[config.mk]
export PLATFORM = asap7
export DESIGN_NAME = adc_serial_capture
export DESIGN_NICKNAME = d
export VERILOG_FILES = /design/src/rtl/adc_serial_capture.sv
export SDC_FILE = /design/constraint.sdc
export NUM_CORES = 1
export LEC_CHECK = 0
export BUFFER_PORTS_ARGS = -buffer_cell BUFx4_ASAP7_75t_R
export CAP_MARGIN = 20
export CORE_UTILIZATION = 55
export CORNER = BC
export CTS_CLUSTER_DIAMETER = 20
export CTS_CLUSTER_SIZE = 16
export DETAILED_ROUTE_END_ITERATION = 12
export PLACE_DENSITY = 0.74
export SYNTH_ARGS = -nofsm -noshare
export SYNTH_HDL_FRONTEND = slang
export SYNTH_SLANG_ARGS = --single-unit
[constraint.sdc]
# times in ps, capacitances in fF
create_clock -name sck -period 460 [get_ports sck]
set_input_delay 92 -clock sck [delete_from_list [all_inputs] [get_ports sck]]
set_output_delay 92 -clock sck [all_outputs]
set_load 1 [all_outputs]
[src/rtl/adc_serial_capture.sv]
// adc_serial_capture
// Serial-ADC frame reader driven by the ADC's free-running serial clock.
// Generates cs_n framing, shifts in one conversion per frame (lead bits,
// MSB-first data bits, trailing bits), drops start-up frames, optionally
// box-car averages 2^AVG_LOG2 samples and presents each result on a
// valid/ready handshake with a one-cycle overrun pulse when a result is lost.

module adc_serial_capture #(
    parameter int DATA_W       = 12,
    parameter int LEAD_BITS    = 1,
    parameter int TRAIL_BITS   = 1,
    parameter int QUIET_CYCLES = 4,
    parameter int DISCARD      = 3,
    parameter int AVG_LOG2     = 0
) (
    input  logic              sck,
    input  logic              rst,
    input  logic              en_i,
    input  logic              miso,
    output logic              cs_n,
    output logic [DATA_W-1:0] data_o,
    output logic              error_o,
    output logic              valid_o,
    input  logic              ready_i,
    output logic              overrun_o,
    output logic              busy_o
);

    localparam int FRAME_BITS = LEAD_BITS + DATA_W + TRAIL_BITS;
    localparam int BIT_W      = $clog2(FRAME_BITS + 1);
    localparam int Q_W        = $clog2(QUIET_CYCLES + 1);
    localparam int ACC_W      = DATA_W + AVG_LOG2;
    localparam int WIN_W      = AVG_LOG2 + 1;

    // Bit positions inside a frame (bit_cnt values).
    localparam logic [BIT_W-1:0] LEAD_END = BIT_W'(LEAD_BITS);
    localparam logic [BIT_W-1:0] DATA_END = BIT_W'(LEAD_BITS + DATA_W);
    localparam logic [BIT_W-1:0] BIT_LAST = BIT_W'(FRAME_BITS - 1);
    localparam logic [Q_W-1:0]   Q_LAST   = Q_W'(QUIET_CYCLES - 1);
    localparam logic [3:0]       DISCARD_L = 4'(DISCARD);
    localparam logic [WIN_W-1:0] WIN_LAST = WIN_W'((1 << AVG_LOG2) - 1);

    typedef enum logic [1:0] {
        ST_IDLE  = 2'd0,
        ST_FRAME = 2'd1,
        ST_QUIET = 2'd2
    } state_t;

    state_t             state_r;
    logic [BIT_W-1:0]   bit_cnt_r;
    logic [Q_W-1:0]     q_cnt_r;
    logic [DATA_W-1:0]  sample_r;
    logic               frame_err_r;
    logic [3:0]         discard_cnt_r;
    logic [WIN_W-1:0]   win_cnt_r;
    logic [ACC_W-1:0]   acc_r;
    logic               win_err_r;

    logic [DATA_W-1:0]  sample_nxt_s;
    logic               frame_err_nxt_s;
    logic               frame_done_s;
    logic               keep_s;
    logic               win_close_s;
    logic [ACC_W-1:0]   acc_sum_s;
    logic               win_err_nxt_s;
    logic [DATA_W-1:0]  result_s;

    // Value of the sample and lead-error flag including the bit sampled on this edge,
    // so a frame can be completed on its last edge even with no trailing bits.
    always_comb begin
        sample_nxt_s    = sample_r;
        frame_err_nxt_s = frame_err_r;
        if (state_r == ST_FRAME) begin
            if (bit_cnt_r < LEAD_END) begin
                frame_err_nxt_s = frame_err_r | miso;
            end else if (bit_cnt_r < DATA_END) begin
                sample_nxt_s = {sample_r[DATA_W-2:0], miso};
            end else begin
                sample_nxt_s = sample_r;
            end
        end else begin
            sample_nxt_s    = sample_r;
            frame_err_nxt_s = frame_err_r;
        end
    end

    // Frame completion decode: discard versus accumulate, and window closing.
    always_comb begin
        frame_done_s  = (state_r == ST_FRAME) && (bit_cnt_r == BIT_LAST);
        keep_s        = 1'b0;
        if (frame_done_s && (discard_cnt_r >= DISCARD_L)) begin
            keep_s = 1'b1;
        end else begin
            keep_s = 1'b0;
        end
        acc_sum_s     = acc_r + ACC_W'(sample_nxt_s);
        win_err_nxt_s = win_err_r | frame_err_nxt_s;
        win_close_s   = keep_s && (win_cnt_r == WIN_LAST);
        // Truncating divide by the window length.
        result_s      = acc_sum_s[ACC_W-1:AVG_LOG2];
    end

    // Framing state machine: cs_n, busy, bit/quiet counters and the shift register.
    always_ff @(posedge sck) begin
        if (rst) begin
            state_r     <= ST_IDLE;
            cs_n        <= 1'b1;
            busy_o      <= 1'b0;
            bit_cnt_r   <= '0;
            q_cnt_r     <= '0;
            sample_r    <= '0;
            frame_err_r <= 1'b0;
        end else begin
            case (state_r)
                ST_IDLE: begin
                    if (en_i) begin
                        state_r     <= ST_FRAME;
                        cs_n        <= 1'b0;
                        busy_o      <= 1'b1;
                        bit_cnt_r   <= '0;
                        sample_r    <= '0;
                        frame_err_r <= 1'b0;
                    end
                end
                ST_FRAME: begin
                    sample_r    <= sample_nxt_s;
                    frame_err_r <= frame_err_nxt_s;
                    if (bit_cnt_r == BIT_LAST) begin
                        state_r <= ST_QUIET;
                        cs_n    <= 1'b1;
                        q_cnt_r <= '0;
                    end else begin
                        bit_cnt_r <= bit_cnt_r + BIT_W'(1);
                    end
                end
                ST_QUIET: begin
                    // en_i is only honoured at the end of the conversion time.
                    if (q_cnt_r == Q_LAST) begin
                        if (en_i) begin
                            state_r     <= ST_FRAME;
                            cs_n        <= 1'b0;
                            bit_cnt_r   <= '0;
                            sample_r    <= '0;
                            frame_err_r <= 1'b0;
                        end else begin
                            state_r <= ST_IDLE;
                            busy_o  <= 1'b0;
                        end
                    end else begin
                        q_cnt_r <= q_cnt_r + Q_W'(1);
                    end
                end
                default: begin
                    state_r <= ST_IDLE;
                    cs_n    <= 1'b1;
                    busy_o  <= 1'b0;
                end
            endcase
        end
    end

    // Discard counter and averaging window (accumulator, count, window error).
    always_ff @(posedge sck) begin
        if (rst) begin
            discard_cnt_r <= '0;
            win_cnt_r     <= '0;
            acc_r         <= '0;
            win_err_r     <= 1'b0;
        end else if ((state_r == ST_IDLE) && en_i) begin
            // Every start re-arms the start-up discard and opens a fresh window.
            discard_cnt_r <= '0;
            win_cnt_r     <= '0;
            acc_r         <= '0;
            win_err_r     <= 1'b0;
        end else if (frame_done_s) begin
            if (!keep_s) begin
                discard_cnt_r <= discard_cnt_r + 4'd1;
            end else if (win_close_s) begin
                win_cnt_r <= '0;
                acc_r     <= '0;
                win_err_r <= 1'b0;
            end else begin
                win_cnt_r <= win_cnt_r + WIN_W'(1);
                acc_r     <= acc_sum_s;
                win_err_r <= win_err_nxt_s;
            end
        end
    end

    // Output holding register with valid/ready handshake and overrun pulse.
    always_ff @(posedge sck) begin
        if (rst) begin
            data_o    <= '0;
            error_o   <= 1'b0;
            valid_o   <= 1'b0;
            overrun_o <= 1'b0;
        end else begin
            overrun_o <= 1'b0;
            if (win_close_s) begin
                if (!valid_o || ready_i) begin
                    data_o  <= result_s;
                    error_o <= win_err_nxt_s;
                    valid_o <= 1'b1;
                end else begin
                    // Held result wins; the new one is lost and flagged.
                    overrun_o <= 1'b1;
                end
            end else if (valid_o && ready_i) begin
                valid_o <= 1'b0;
            end
        end
    end

endmodule

Word level (Yosys, flattened, before mapping)
Index checks and enable logic that the tools add are counted.

cells by class
  multiplexer cells = 39
  $lt $le $gt $ge = 3
  shift operators = 0
  eq/ne operators = 11
  bitwise gates (word level) = 6
  multipliers = 0
  reduce and logical (&&, ||, !) cells = 23
  div/mod/pow operators = 0
  $add $sub $neg = 5

operator list
  cell                                                                                  count
  12-bit two-way mux                                                                    6
  12-bit one-hot mux with 3 select lines                                                1
  1-bit two-way mux                                                                     18
  12-bit adder                                                                          1
  4-bit two-way mux                                                                     3
  4-bit one-hot mux with 3 select lines                                                 1
  2-bit AND reduction                                                                   6
  2-bit inequality test (second input constant)                                         5
  1-bit one-hot mux with 3 select lines                                                 3
  3-bit AND reduction                                                                   3
  4-bit by 1-bit adder with 4-bit output (second input constant)                        2
  2-bit two-way mux                                                                     3
  3-bit two-way mux                                                                     2
  2-bit one-hot mux with 3 select lines                                                 1
  3-bit one-hot mux with 2 select lines                                                 1
  1-bit logical AND                                                                     5
  4-bit equality test (second input constant)                                           1
  4-bit by 2-bit greater-or-equal comparator with 1-bit output (second input constant)  1
  4-bit by 1-bit < comparator with 1-bit output (second input constant)                 1
  4-bit < comparator (second input constant)                                            1
  2-bit by 1-bit inequality test with 1-bit output (second input constant)              2
  1-bit inverter                                                                        4
  4-bit AND reduction                                                                   1
  2-bit nonzero test                                                                    2
  11 further kinds                                                                      13

word-level totals
  memory bits (read-only) = 0
  word-level logic and storage cells = 102
  bits in latches = 0
  RAM bits = 0
  flip-flop bits (word level) = 57
  output and inout port bits = 17
  memories kept = 0

Logic depth before layout (Yosys ltp)
Gate-level depths: netlist of run 1.

  depth after elaboration = 7
  depth in mapped cells = 14
  depth with buffers taken out = 12

Worst setup path after synthesis of run 1
No wires, ideal clock.

  path type = reg-to-reg
  start = reg bit_cnt_r[1]
  end = reg data_o[10]
  required time = 445.0 ps
  arrival = 350.7 ps
  period minus slack after synthesis = 365.8 ps
  cell stages (with the launch flop) = 15
  slack = 94.2 ps
  path buffers = 2
  setup time = 15.0 ps
  path through = DFFHQNx1 -> BUFx4f -> AOI211x1 -> OR4x1 -> BUFx6f -> AND2x4 -> OR3x2 -> FAx1 -> AND5x1 -> AOI221x1 -> AO221x1 -> OA211x2 -> OAI21x1 -> AND4x1 -> OR3x1

between the ends
  longest elaborated chain between the ends = 6

RTL lines
  element                                                               RTL line  text
  start, declared                                                       50        logic [BIT_W-1:0] bit_cnt_r;
  start signal, assigned                                                133       bit_cnt_r <= bit_cnt_r + BIT_W'(1);
  parallel branches: the longest is 6 deep, another holds 12-bit adder  -
  end signal, assigned                                                  201       data_o <= result_s;
  end, declared                                                         21        output logic [DATA_W-1:0] data_o,

Parallel ways; which one is timed is not known.
A chain may end at the register's enable or synchronous reset.

Worst setup path after layout of run 1
  start = reg bit_cnt_r[1]
  end = reg acc_r[10]

between the ends
  longest elaborated chain between the ends = 6

RTL lines
  element                                                           RTL line  text
  4-bit < comparator / 4-bit equality test (equally long branches)  76, 89
  12-bit two-way mux / 1-bit logical AND (equally long branches)    76, 89
  12-bit two-way mux / 1-bit logical AND (equally long branches)    74, 91
  12-bit two-way mux / 1-bit two-way mux (equally long branches)    73, 91
  12-bit adder / 1-bit logical AND (equally long branches)          96, 98
  12-bit two-way mux                                                178       end else if (win_close_s) begin
  end signal, assigned                                              184       acc_r <= acc_sum_s;
  end, declared                                                     56        logic [ACC_W-1:0] acc_r;

Parallel ways exist; a longest one is shown, timed or not.

==> run metrics, run 1 <==
status=finished clean; Syn Nets=406; CTS tree=done; setup tns final=0 ps; Port Buffers=21; final core utilization=63.3%; die extent in y=11.5 µm; clock latency on the worst-skew pair=46 ps; worst endpoint required time=493 ps; IO Pins=22; Peak VDD IR=3.41 mV; antenna cells=0; Final Wtd Congestion=0.558; final period utilization=84.3%; syn_area_per_cell=0.124 µm²; FMAX=2.58 GHz; clk buf depth=2; worst hold slack=39.6 ps; pre-CTS setup slack=75.3 ps; Compound-Gate Fraction of Synth Area=26.1%; max_cap viols=0; Layout Skew=4.20 ps; DR iter-0 viols=58; Setup violations, final=0; Core ar.=86.8 µm²; Slowest Stage Delay on Critical Path=59 ps; crit start category=flop; Synth area leaders=DFFHQNx1 34%, OR3x1 6.0%, OA211x2 5.2%, INVx1 4.7%, OA21x2 4.5%; Netlist cell types=37; WL M4=52 µm; FP Rows=34; CP endpoint kind=flop; number of synthesized register bits=57; critical path class=flop to flop; Area growth syn-to-layout=10.9%; Resized cells post-CTS=0; # DRC=0; # nets final=418; CTS Hold Bufs=0; Final Hold Viols=0; routed vias/inst=6.97; H-tree depth=3; # Post-CTS Setup Buffers=0; largest family of logic cells by synthesized area=simple AND/OR/NAND/NOR gates; total number of vias=3381; Initial Util=57.1%; YS warnings=1; area share of fa/ha/maj cells after synthesis=0.412%; total CTS buffers=9; vias in the first global route=3050; die width=11.5 µm; sequential area share after synthesis=33.6%; max layer used=M5; # fillers=504; first-pass GRT wire length=1.33 mm; RSZ-0062 raised after global routing=no; overall power=0.000486 W; Post-Syn Area=49.5 µm²; share of post-route cells with drive strength above 1=31.7%; min Tclk post-route=388 ps; setup ws final=72.2 ps; DRT antenna net count=0; WL M2=351 µm; wire per inst=1.61 µm; Max Slew Vio Count=0; worst-margin pin slew=109 ps; M3 WL=361 µm; clk sink count=57; worst path cell trace=AOI211x1 > OR4x1 > AND2x4 > OR3x2 > FAx1 > AND5x1 > AOI221x1 > AO221x1 > OA211x2 > OAI21x1 > XOR2x2 > OAI22x1; pin count of the biggest net entering global routing=26; Synth Instances=400; CTS clk-pin slew, worst paths=25 ps; DRT Pass-1 Iters=3; GRT overflow=0; CP max-delay cell=DFFHQNx1; final WL=781 µm; Root Buffer=BUFx2; GR Util All Layers=7.40%; Post-DP HPWL=593 µm; Worst Path Arrival=421 ps; PD cells=8860 nW/µm²; share of the synthesized area in the top cell type=33.6%; post-synthesis xor/xnor area fraction=5.51%; class of the worst hold path=flop to flop; Simple-Gate Fraction of Synth Area=26.4%; Rel. slew slack=66.1%; P_leak=37.1 nW; area leader, netlist=DFFHQNx1; Crit Path Max Fanout=7; die area=132 µm²
[kinds of logic (layout without fill, tap and decap cells)]
| group | after synthesis | count (layout) |
|---|---|---|
| adders and majority gates | 1 | 1 |
| buffers and inverters | 74 | 91 |
| and+or+nand+nor | 142 | 142 |
| DFF | 57 | 57 |
| AOI/OAI and AO/OA | 109 | 109 |
| xor gates and xnor gates | 17 | 17 |
[through the flow]
stage               cell area, µm²  instances
floorplan                     49.5        400
global placement              52.1        469
detailed placement            52.1        469
CTS                           54.9        485
global route                  54.9        485
finish                        54.9        485
[Yosys cell counts]
| library cell | instances |
|---|---|
| AO32x1 | 1 |
| XOR2x2 | 8 |
| OR3x1 | 34 |
| AO221x1 | 3 |
| DFFHQNx1 | 57 |
| NOR2x1 | 25 |
| OAI21x1 | 11 |
| AOI22x1 | 1 |
| OA22x2 | 2 |
| NAND3x1 | 3 |
| BUFx2 | 17 |
| AO22x1 | 1 |
| FAx1 | 1 |
| XNOR2x2 | 9 |
| AND2x2 | 17 |
| OA221x2 | 1 |
| AND4x1 | 7 |
| BUFx4f | 1 |
| AOI221x1 | 2 |
| OR2x2 | 10 |
| OR4x1 | 6 |
| AND3x1 | 10 |
| NOR3x1 | 1 |
| OA21x2 | 22 |
| OR3x2 | 1 |
| INVx1 | 53 |
| AO21x1 | 21 |
| OA211x2 | 22 |
| AND5x1 | 3 |
| AOI211x1 | 4 |
| AOI21x1 | 7 |
| BUFx3 | 2 |
| NAND2x1 | 24 |
| BUFx6f | 1 |
| AO211x2 | 1 |
| AND2x4 | 1 |
| OAI22x1 | 10 |
[flip-flops by register name (all words and copies together) (netlist names), 2 cells and up]
| signal | count |
|---|---|
| state_r | 2 |
| q_cnt_r | 3 |
| acc_r | 12 |
| sample_r | 12 |
| bit_cnt_r | 4 |
| data_o | 12 |
| discard_cnt_r | 4 |
[critical path: cells and delay by family, from the launching register on]
family                   cells  cell delay, ps
AND/OR/NAND/NOR              4             133
AO/OA/AOI/OAI                6             134
XOR/XNOR                     1              24
flip-flops                   1              59
adder cells (fa/ha/maj)      1              23
[report_power, final]
group	leakage, nW	internal [W]	switching [W]
clock network	2.61	0.000163	0.0000793
registers	9.36	0.000190	0.00000342
logic	25.1	0.0000225	0.0000287
[final timing paths]
check,cells after the start,end,from,slack [ps]
worst max-delay path,12,acc_r[10],bit_cnt_r[1],72
worst min-delay path,1,acc_r[11],acc_r[11],40
worst max register to register,12,acc_r[10],bit_cnt_r[1],72
worst min register to register,1,acc_r[11],acc_r[11],40
[metal layers]
metal | up-vias | track usage, %
M7 | - | 0
M6 | 0 | 0
M5 | 0 | 2.27
M4 | 17 | 2.07
M3 | 138 | 13.9
M2 | 1827 | 18.0
M1 | 1399 | -
[final cells by class]
class                           count  area, µm²  area share (%)
Timing Repair Buffer               22       2.23            4.06
Inverter                           53       2.32            4.22
Tap cell                           68       1.98            3.61
Clock inverter                      1      0.102           0.186
Clock buffer                       15       2.76            5.02
Sequential cell                    57       16.6            30.3
Multi-Input combinational cell    269       28.9            52.6
[layout by cell type (no fill, tap or decap), drive strengths merged, types with 11 or more instances in the layout]
master	instances
OR3	35
OAI21	11
DFFHQN	57
OA211	22
INV	54
NAND2	24
AND2	18
BUF	37
OA21	22
AO21	21
NOR2	25
Note: power is estimated with default switching activity, not from simulation.
==> run 2: changes to the inputs <==
--- a/config.mk
+++ b/config.mk
@@ -5,6 +5,7 @@
 export SDC_FILE = /design/constraint.sdc
 export NUM_CORES = 1
 export LEC_CHECK = 0
+export ABC_AREA = 1
 export BUFFER_PORTS_ARGS = -buffer_cell BUFx4_ASAP7_75t_R
 export CAP_MARGIN = 20
 export CORE_UTILIZATION = 55
@@ -12,7 +13,7 @@
 export CTS_CLUSTER_DIAMETER = 20
 export CTS_CLUSTER_SIZE = 16
 export DETAILED_ROUTE_END_ITERATION = 12
-export PLACE_DENSITY = 0.74
+export PLACE_DENSITY = 0.77
 export SYNTH_ARGS = -nofsm -noshare
 export SYNTH_HDL_FRONTEND = slang
 export SYNTH_SLANG_ARGS = --single-unit
==> constraint.sdc (replaced) <==
# times in ps, capacitances in fF
create_clock -name sck -period 320 [get_ports sck]
set_input_delay 64 -clock sck [delete_from_list [all_inputs] [get_ports sck]]
set_output_delay 64 -clock sck [all_outputs]
set_load 1 [all_outputs]
==> run 2 against run 1 <==
Total power grew 28%. Sequential cell count unchanged. Design area increased by 18%. Critical path type unchanged. Largest cell class unchanged. Highest routed layer unchanged.
==> run metrics, run 2 <==
YS warnings=1 (unchanged); Synth area leaders=DFFHQNx1 28%, OAI21x1 9.3%, AOI21x1 9.1%, INVx1 6.4%, NAND2x1 6.4%; Max Slew Vio Count=0 (unchanged); asr flop ratio synth=0% (unchanged); Root Buffer=BUFx2; H-tree depth=3 (unchanged); Min-Delay Endpoint=discard_cnt_r[1]; DR iter-0 viols=110 (+90%); commonest cells after routing, fill and taps aside=87 x INVx1, 57 x DFFHQNx1, 47 x OAI21x1; routed vias/inst=6.57 (-5.8%); worst endpoint required time=355 ps (-138 ps); share of post-route cells with drive strength above 1=25.5% (-6.2 points); Synth Flop Type=DFFHQNx1; CTS Hold Bufs=0 (unchanged); syn_area_per_cell=0.122 µm² (-1.6%); Core ar.=106 µm² (+22%); # DRC=0 (unchanged); CTS clk-pin slew, worst paths=23 ps (-2 ps); Worst Path Arrival=340 ps (-81 ps); first-pass GRT wire length=1.69 mm (+27%); Post-Syn Area=59.2 µm² (+20%); status=finished clean; DRT Pass-1 Iters=4 (+1); clock latency on the worst-skew pair=47 ps (about the same); HP Start=discard_cnt_r[1]; Syn Nets=492 (+21%); Setup violations, final=0 (unchanged); Crit Path Max Fanout=13 (+6); CP endpoint kind=flop; FP Rows=38 (+12%); Peak VDD IR=4.49 mV (+32%); Initial Util=55.9% (-1.2 points); die area=153 µm² (+16%); P_leak=41.4 nW (+12%); setup tns final=0 ps (unchanged); setup ws final=15.0 ps (-57.2 ps); die width=12.4 µm (+7.7%); hold path cells=1 (unchanged); total number of vias=3876 (+15%); area leader, netlist=DFFHQNx1; Final Hold Viols=0 (unchanged); top post-synthesis cells by count=87 x INVx1, 57 x DFFHQNx1, 47 x OAI21x1; number of synthesized register bits=57 (unchanged); pre-CTS setup slack=17.2 ps (-58.1 ps); Netlist cell types=34 (-8.1%); Final Wtd Congestion=0.576 (+3.2%); Area growth syn-to-layout=9.39%; share of the synthesized area in the top cell type=28.1% (-5.5 points); r2r setup slk=15 ps (-57 ps); Simple-Gate Fraction of Synth Area=29.5% (+3.1 points); RSZ-0062 raised after global routing=no; IO Pins=22 (unchanged); commonest non-fill, non-tap cell in the layout=INVx1; final core utilization=61.2% (-2.1 points); max_cap viols=0 (unchanged); Port Buffers=21 (unchanged); final period utilization=95.3% (+11 points); total CTS buffers=9 (unchanged); DRT antenna net count=0 (unchanged); Resized cells post-CTS=0 (unchanged); largest registers=acc_r (12), data_o (12), sample_r (12); # nets final=515 (+23%); critical path class=flop to flop; PD cells=9630 nW/µm² (+8.8%); Area after DPL=63.0 µm² (+21%); Reg2Reg Depth=14 (+2); crit start category=flop; final WL=968 µm (+24%); area share of fa/ha/maj cells after synthesis=0.345% (-0.067 points); clk sink count=57 (unchanged); pin count of the biggest net entering global routing=25 (-3.8%); GRT overflow=0 (unchanged); Layout Skew=5.03 ps (+0.833 ps); Rel. slew slack=74.1% (+8.0 points); Synth Instances=486 (+22%); # Post-CTS Setup Buffers=0 (unchanged); Compound-Gate Fraction of Synth Area=29.1% (+3.1 points); vias in the first global route=3726 (+22%); class of the worst hold path=flop to flop; CP max-delay cell=DFFHQNx1; Slowest Stage Delay on Critical Path=55 ps (-4 ps); worst hold slack=35.7 ps (-3.89 ps); largest family of logic cells by synthesized area=simple AND/OR/NAND/NOR gates; worst-margin pin slew=82.9 ps (-25.7 ps); Post-DP HPWL=793 µm (+34%); FMAX=3.28 GHz (+27%); FF-to-FF End=acc_r[9]; clk buf depth=2 (unchanged); CTS tree=done; post-synthesis xor/xnor area fraction=2.76% (-2.7 points); worst path cell trace=NAND2x2 > OR2x2 > BUFx6f > BUFx6f > NAND3x1 > AOI21x1 > NOR2x2 > NAND2x2 > NOR2x2 > NAND3x1 > INVx2 > OAI21x1 > NAND2x1 > OAI21x1; antenna cells=0 (unchanged); sequential area share after synthesis=28.1% (-5.5 points); wire per inst=1.64 µm (+1.9%); min Tclk post-route=305 ps (-82.8 ps); die extent in y=12.4 µm (+7.7%); reg-to-reg startpoint=bit_cnt_r[0]; final instance area=64.7 µm² (+18%); GR Util All Layers=8.47% (+1.1 points); top-count cell post-synth=INVx1
==> run 2: cell type report <==
class	instances	area (µm²)
fillers	530	41.1
multi-input cells	317	36.6
flip-flops and latches	57	16.6
inverters	91	4.04
repair buffers	33	3.54
well taps	76	2.22
clock buffers	14	1.59
clock inverters	2	0.175
==> run 2: stage by stage <==
| step | power, W | cells |
|---|---|---|
| after detailed placement | 0.000407 | 574 |
| after global routing | 0.000640 | 590 |
| final | 0.000624 | 590 |
| after floorplan | 0.000394 | 486 |
| after global placement | 0.000405 | 574 |
| after CTS | 0.000626 | 590 |
==> run 2: worst max-delay path by stage <==
stage	from	end
6_report	bit_cnt_r[0]	acc_r[9]
4_1_cts	bit_cnt_r[0]	acc_r[9]
2_1_floorplan	bit_cnt_r[0]	acc_r[6]
3_3_place_gp	bit_cnt_r[0]	data_o[5]
5_1_grt	bit_cnt_r[0]	acc_r[11]
3_5_place_dp	bit_cnt_r[0]	acc_r[5]
==> run 2: critical path: cells and delay by family (launching register included) <==
| family | cells | cell delay, ps |
|---|---|---|
| simple gates | 8 | 143 |
| buf+inv | 3 | 50 |
| flops | 1 | 55 |
| compound gates | 3 | 39 |
==> run 2: cells by family (layout without fill, tap and decap cells) <==
kind of cell               after synthesis  in the layout
xor gates and xnor gates                10             10
and+or+nand+nor                        153            153
buffers and inverters                  112            140
adders and majority gates                1              1
AOI/OAI and AO/OA                      153            153
DFF                                     57             57
==> run 2: metal layers <==
layer / wire, µm / vias up / track usage (%)
M7: 0 / - / 0
M6: 0 / 0 / 0
M5: 14 / 0 / 1.85
M4: 89 / 16 / 2.39
M3: 453 / 173 / 16.1
M2: 411 / 2063 / 21.0
M1: - / 1624 / -
==> run 2: report_power, final <==
| part | switching (W) | internal, W |
|---|---|---|
| clock | 0.000109 | 0.000119 |
| sequential | 0.00000748 | 0.000274 |
| combinational | 0.0000731 | 0.0000413 |
| total | 0.000189 | 0.000434 |
==> run 3: changes to the inputs <==
--- a/config.mk
+++ b/config.mk
@@ -8,12 +8,13 @@
 export ABC_AREA = 1
 export BUFFER_PORTS_ARGS = -buffer_cell BUFx4_ASAP7_75t_R
 export CAP_MARGIN = 20
-export CORE_UTILIZATION = 55
+export CORE_UTILIZATION = 45
 export CORNER = BC
 export CTS_CLUSTER_DIAMETER = 20
 export CTS_CLUSTER_SIZE = 16
 export DETAILED_ROUTE_END_ITERATION = 12
-export PLACE_DENSITY = 0.77
+export PLACE_DENSITY = 0.65
 export SYNTH_ARGS = -nofsm -noshare
 export SYNTH_HDL_FRONTEND = slang
 export SYNTH_SLANG_ARGS = --single-unit
+export TNS_END_PERCENT = 50
==> run 3 against run 2 <==
Sequential cell count is the same. First-iteration DRC count shrank 31%. Sequential power is essentially flat. Largest cell class unchanged. Maximum frequency grew 0.16%. Clock skew shrank 1.8 ps.
==> run metrics, run 3 (synthesis gave the netlist of run 2 again) <==
Port Buffers=21 (unchanged); DR iter-0 viols=76 (-31%); share of post-route cells with drive strength above 1=25.3% (-0.15 points); final period utilization=95.2% (-0.15 points); final WL=986 µm (+1.9%); Worst Path Arrival=342 ps (about the same); largest registers=acc_r (12), data_o (12), sample_r (12); routed vias/inst=6.53 (-0.64%); Min-Delay Endpoint=discard_cnt_r[1]; vias in the first global route=3649 (-2.1%); clk buf depth=2 (unchanged); GRT overflow=0 (unchanged); Initial Util=45.8% (-10 points); class of the worst hold path=flop to flop; M4 Usage GRT=1.55% (-0.85 points); Core ar.=129 µm² (+22%); Root Buffer=BUFx4; wire per inst=1.65 µm (+0.67%); min Tclk post-route=305 ps (-0.493 ps); most used routing layer in global routing=M2; Layout Skew=3.18 ps (-1.85 ps); max_cap viols=0 (unchanged); PD cells=10300 nW/µm² (+7.3%); crit start category=flop; worst endpoint required time=357 ps (+2 ps); worst hold slack=35.6 ps (-0.0944 ps); first-pass GRT wire length=1.67 mm (-1.7%); CTS clk-pin slew, worst paths=16 ps (-7 ps); Final Wtd Congestion=0.556 (-3.4%); total CTS buffers=9 (unchanged); FF-to-FF End=acc_r[6]; H-tree depth=3 (unchanged); Resized cells post-CTS=0 (unchanged); Crit Path Max Fanout=11 (-2); clk sink count=57 (unchanged); RSZ-0062 raised after global routing=no; # Post-CTS Setup Buffers=0 (unchanged); Reg2Reg Depth=10 (-4); reg-to-reg startpoint=bit_cnt_r[0]; critical path class=flop to flop; P_leak=41.7 nW (+0.79%); Area growth syn-to-layout=10.2%; Peak VDD IR=3.05 mV (-32%); Final Hold Viols=0 (unchanged); # nets final=514 (-0.19%); FMAX=3.28 GHz (+0.16%); pin count of the biggest net entering global routing=25 (unchanged); commonest non-fill, non-tap cell in the layout=INVx1; CP endpoint kind=flop; total number of vias=3897 (+0.54%); CTS tree=done; Setup violations, final=0 (unchanged); M2 Use GR=17.7% (-3.3 points); status=finished clean; die width=13.5 µm (+8.8%); clock latency on the worst-skew pair=46 ps (about the same); Max Slew Vio Count=0 (unchanged); CTS Hold Bufs=0 (unchanged); DRT Pass-1 Iters=4 (unchanged); HP Start=discard_cnt_r[1]; Rel. slew slack=73.8% (-0.25 points); commonest cells after routing, fill and taps aside=87 x INVx1, 57 x DFFHQNx1, 47 x OAI21x1; setup tns final=0 ps (unchanged); grt M3 use=13.3% (-2.8 points); hold path cells=1 (unchanged); IO Pins=22 (unchanged); # fillers=662 (+25%); # DRC=0 (unchanged); GR Util All Layers=7.08% (-1.4 points); FP Rows=42 (+11%); antenna cells=0 (unchanged); Post-DP HPWL=807 µm (+1.7%); DRT antenna net count=0 (unchanged); die area=181 µm² (+18%); final core utilization=50.5% (-11 points); r2r setup slk=15 ps (about the same); die extent in y=13.5 µm (+8.8%); worst-margin pin slew=83.8 ps (+0.811 ps)
==> run 3: changes by cell type in the layout (fill, tap and decap cells not counted) <==
cell    previous run  this run
BUFx3              6         7
BUFx6f             6         4
BUFx2              9         1
BUFx4             21        30
BUFx24             0         2
BUFx12             3         0
INVx5              1         0
INVx3              1         2
==> run 3: worst max-delay path, stage by stage (launching register included) <==
cell and delay [ps]:
DFFHQNx1 53, NAND2x2 23, OR2x2 35, AOI21x1 19, OAI21x1 28, FAx1 35
NAND3x1 24, OAI21x1 12, AOI21x1 18, XOR2x2 29, AO22x1 16
==> run 3: per-stage QoR <==
stage          setup WS, ps  std cells  area (µm²)  total power, W
6_report               15.5        597        65.2        0.000674
5_1_grt                4.08        597        65.2        0.000692
4_1_cts                15.9        597        65.2        0.000678
3_5_place_dp           13.2        581        63.0        0.000405
3_3_place_gp           17.9        581        63.0        0.000404
2_1_floorplan          7.60        486        59.2        0.000394
==> run 3: report_power, final <==
group	switching, W	internal, W
Clock	0.000108	0.000172
Sequential	0.00000751	0.000275
Combinational	0.0000729	0.0000392
Total	0.000188	0.000486
==> run 3: cell type report <==
cell class / count / area, µm² / share of cell area [%]
Clock buffer: 14 / 2.10 / 3.22
Inverter: 91 / 4.04 / 6.19
Clock inverter: 2 / 0.146 / 0.223
Multi-Input combinational cell: 317 / 36.6 / 56.0
Timing Repair Buffer: 32 / 3.34 / 5.12
Sequential cell: 57 / 16.6 / 25.5
Tap cell: 84 / 2.45 / 3.75
==> run 3: how the worst max path moves through the flow <==
stage | from | end | slack (ps) | cells past startpoint
after floorplan | bit_cnt_r[0] | acc_r[6] | 8 | 12
after global placement | bit_cnt_r[0] | acc_r[6] | 18 | 10
after detailed placement | bit_cnt_r[0] | acc_r[6] | 13 | 10
after CTS | bit_cnt_r[0] | acc_r[6] | 16 | 10
after global routing | bit_cnt_r[0] | acc_r[6] | 4 | 10
final | bit_cnt_r[0] | acc_r[6] | 15 | 10
==> run 3: metal layers <==
metal  up-vias  wire, µm
M1        1623         -
M2        2130       447
M3         125       467
M4          19        56
M5           0        15
M6           0         0
M7           -         0
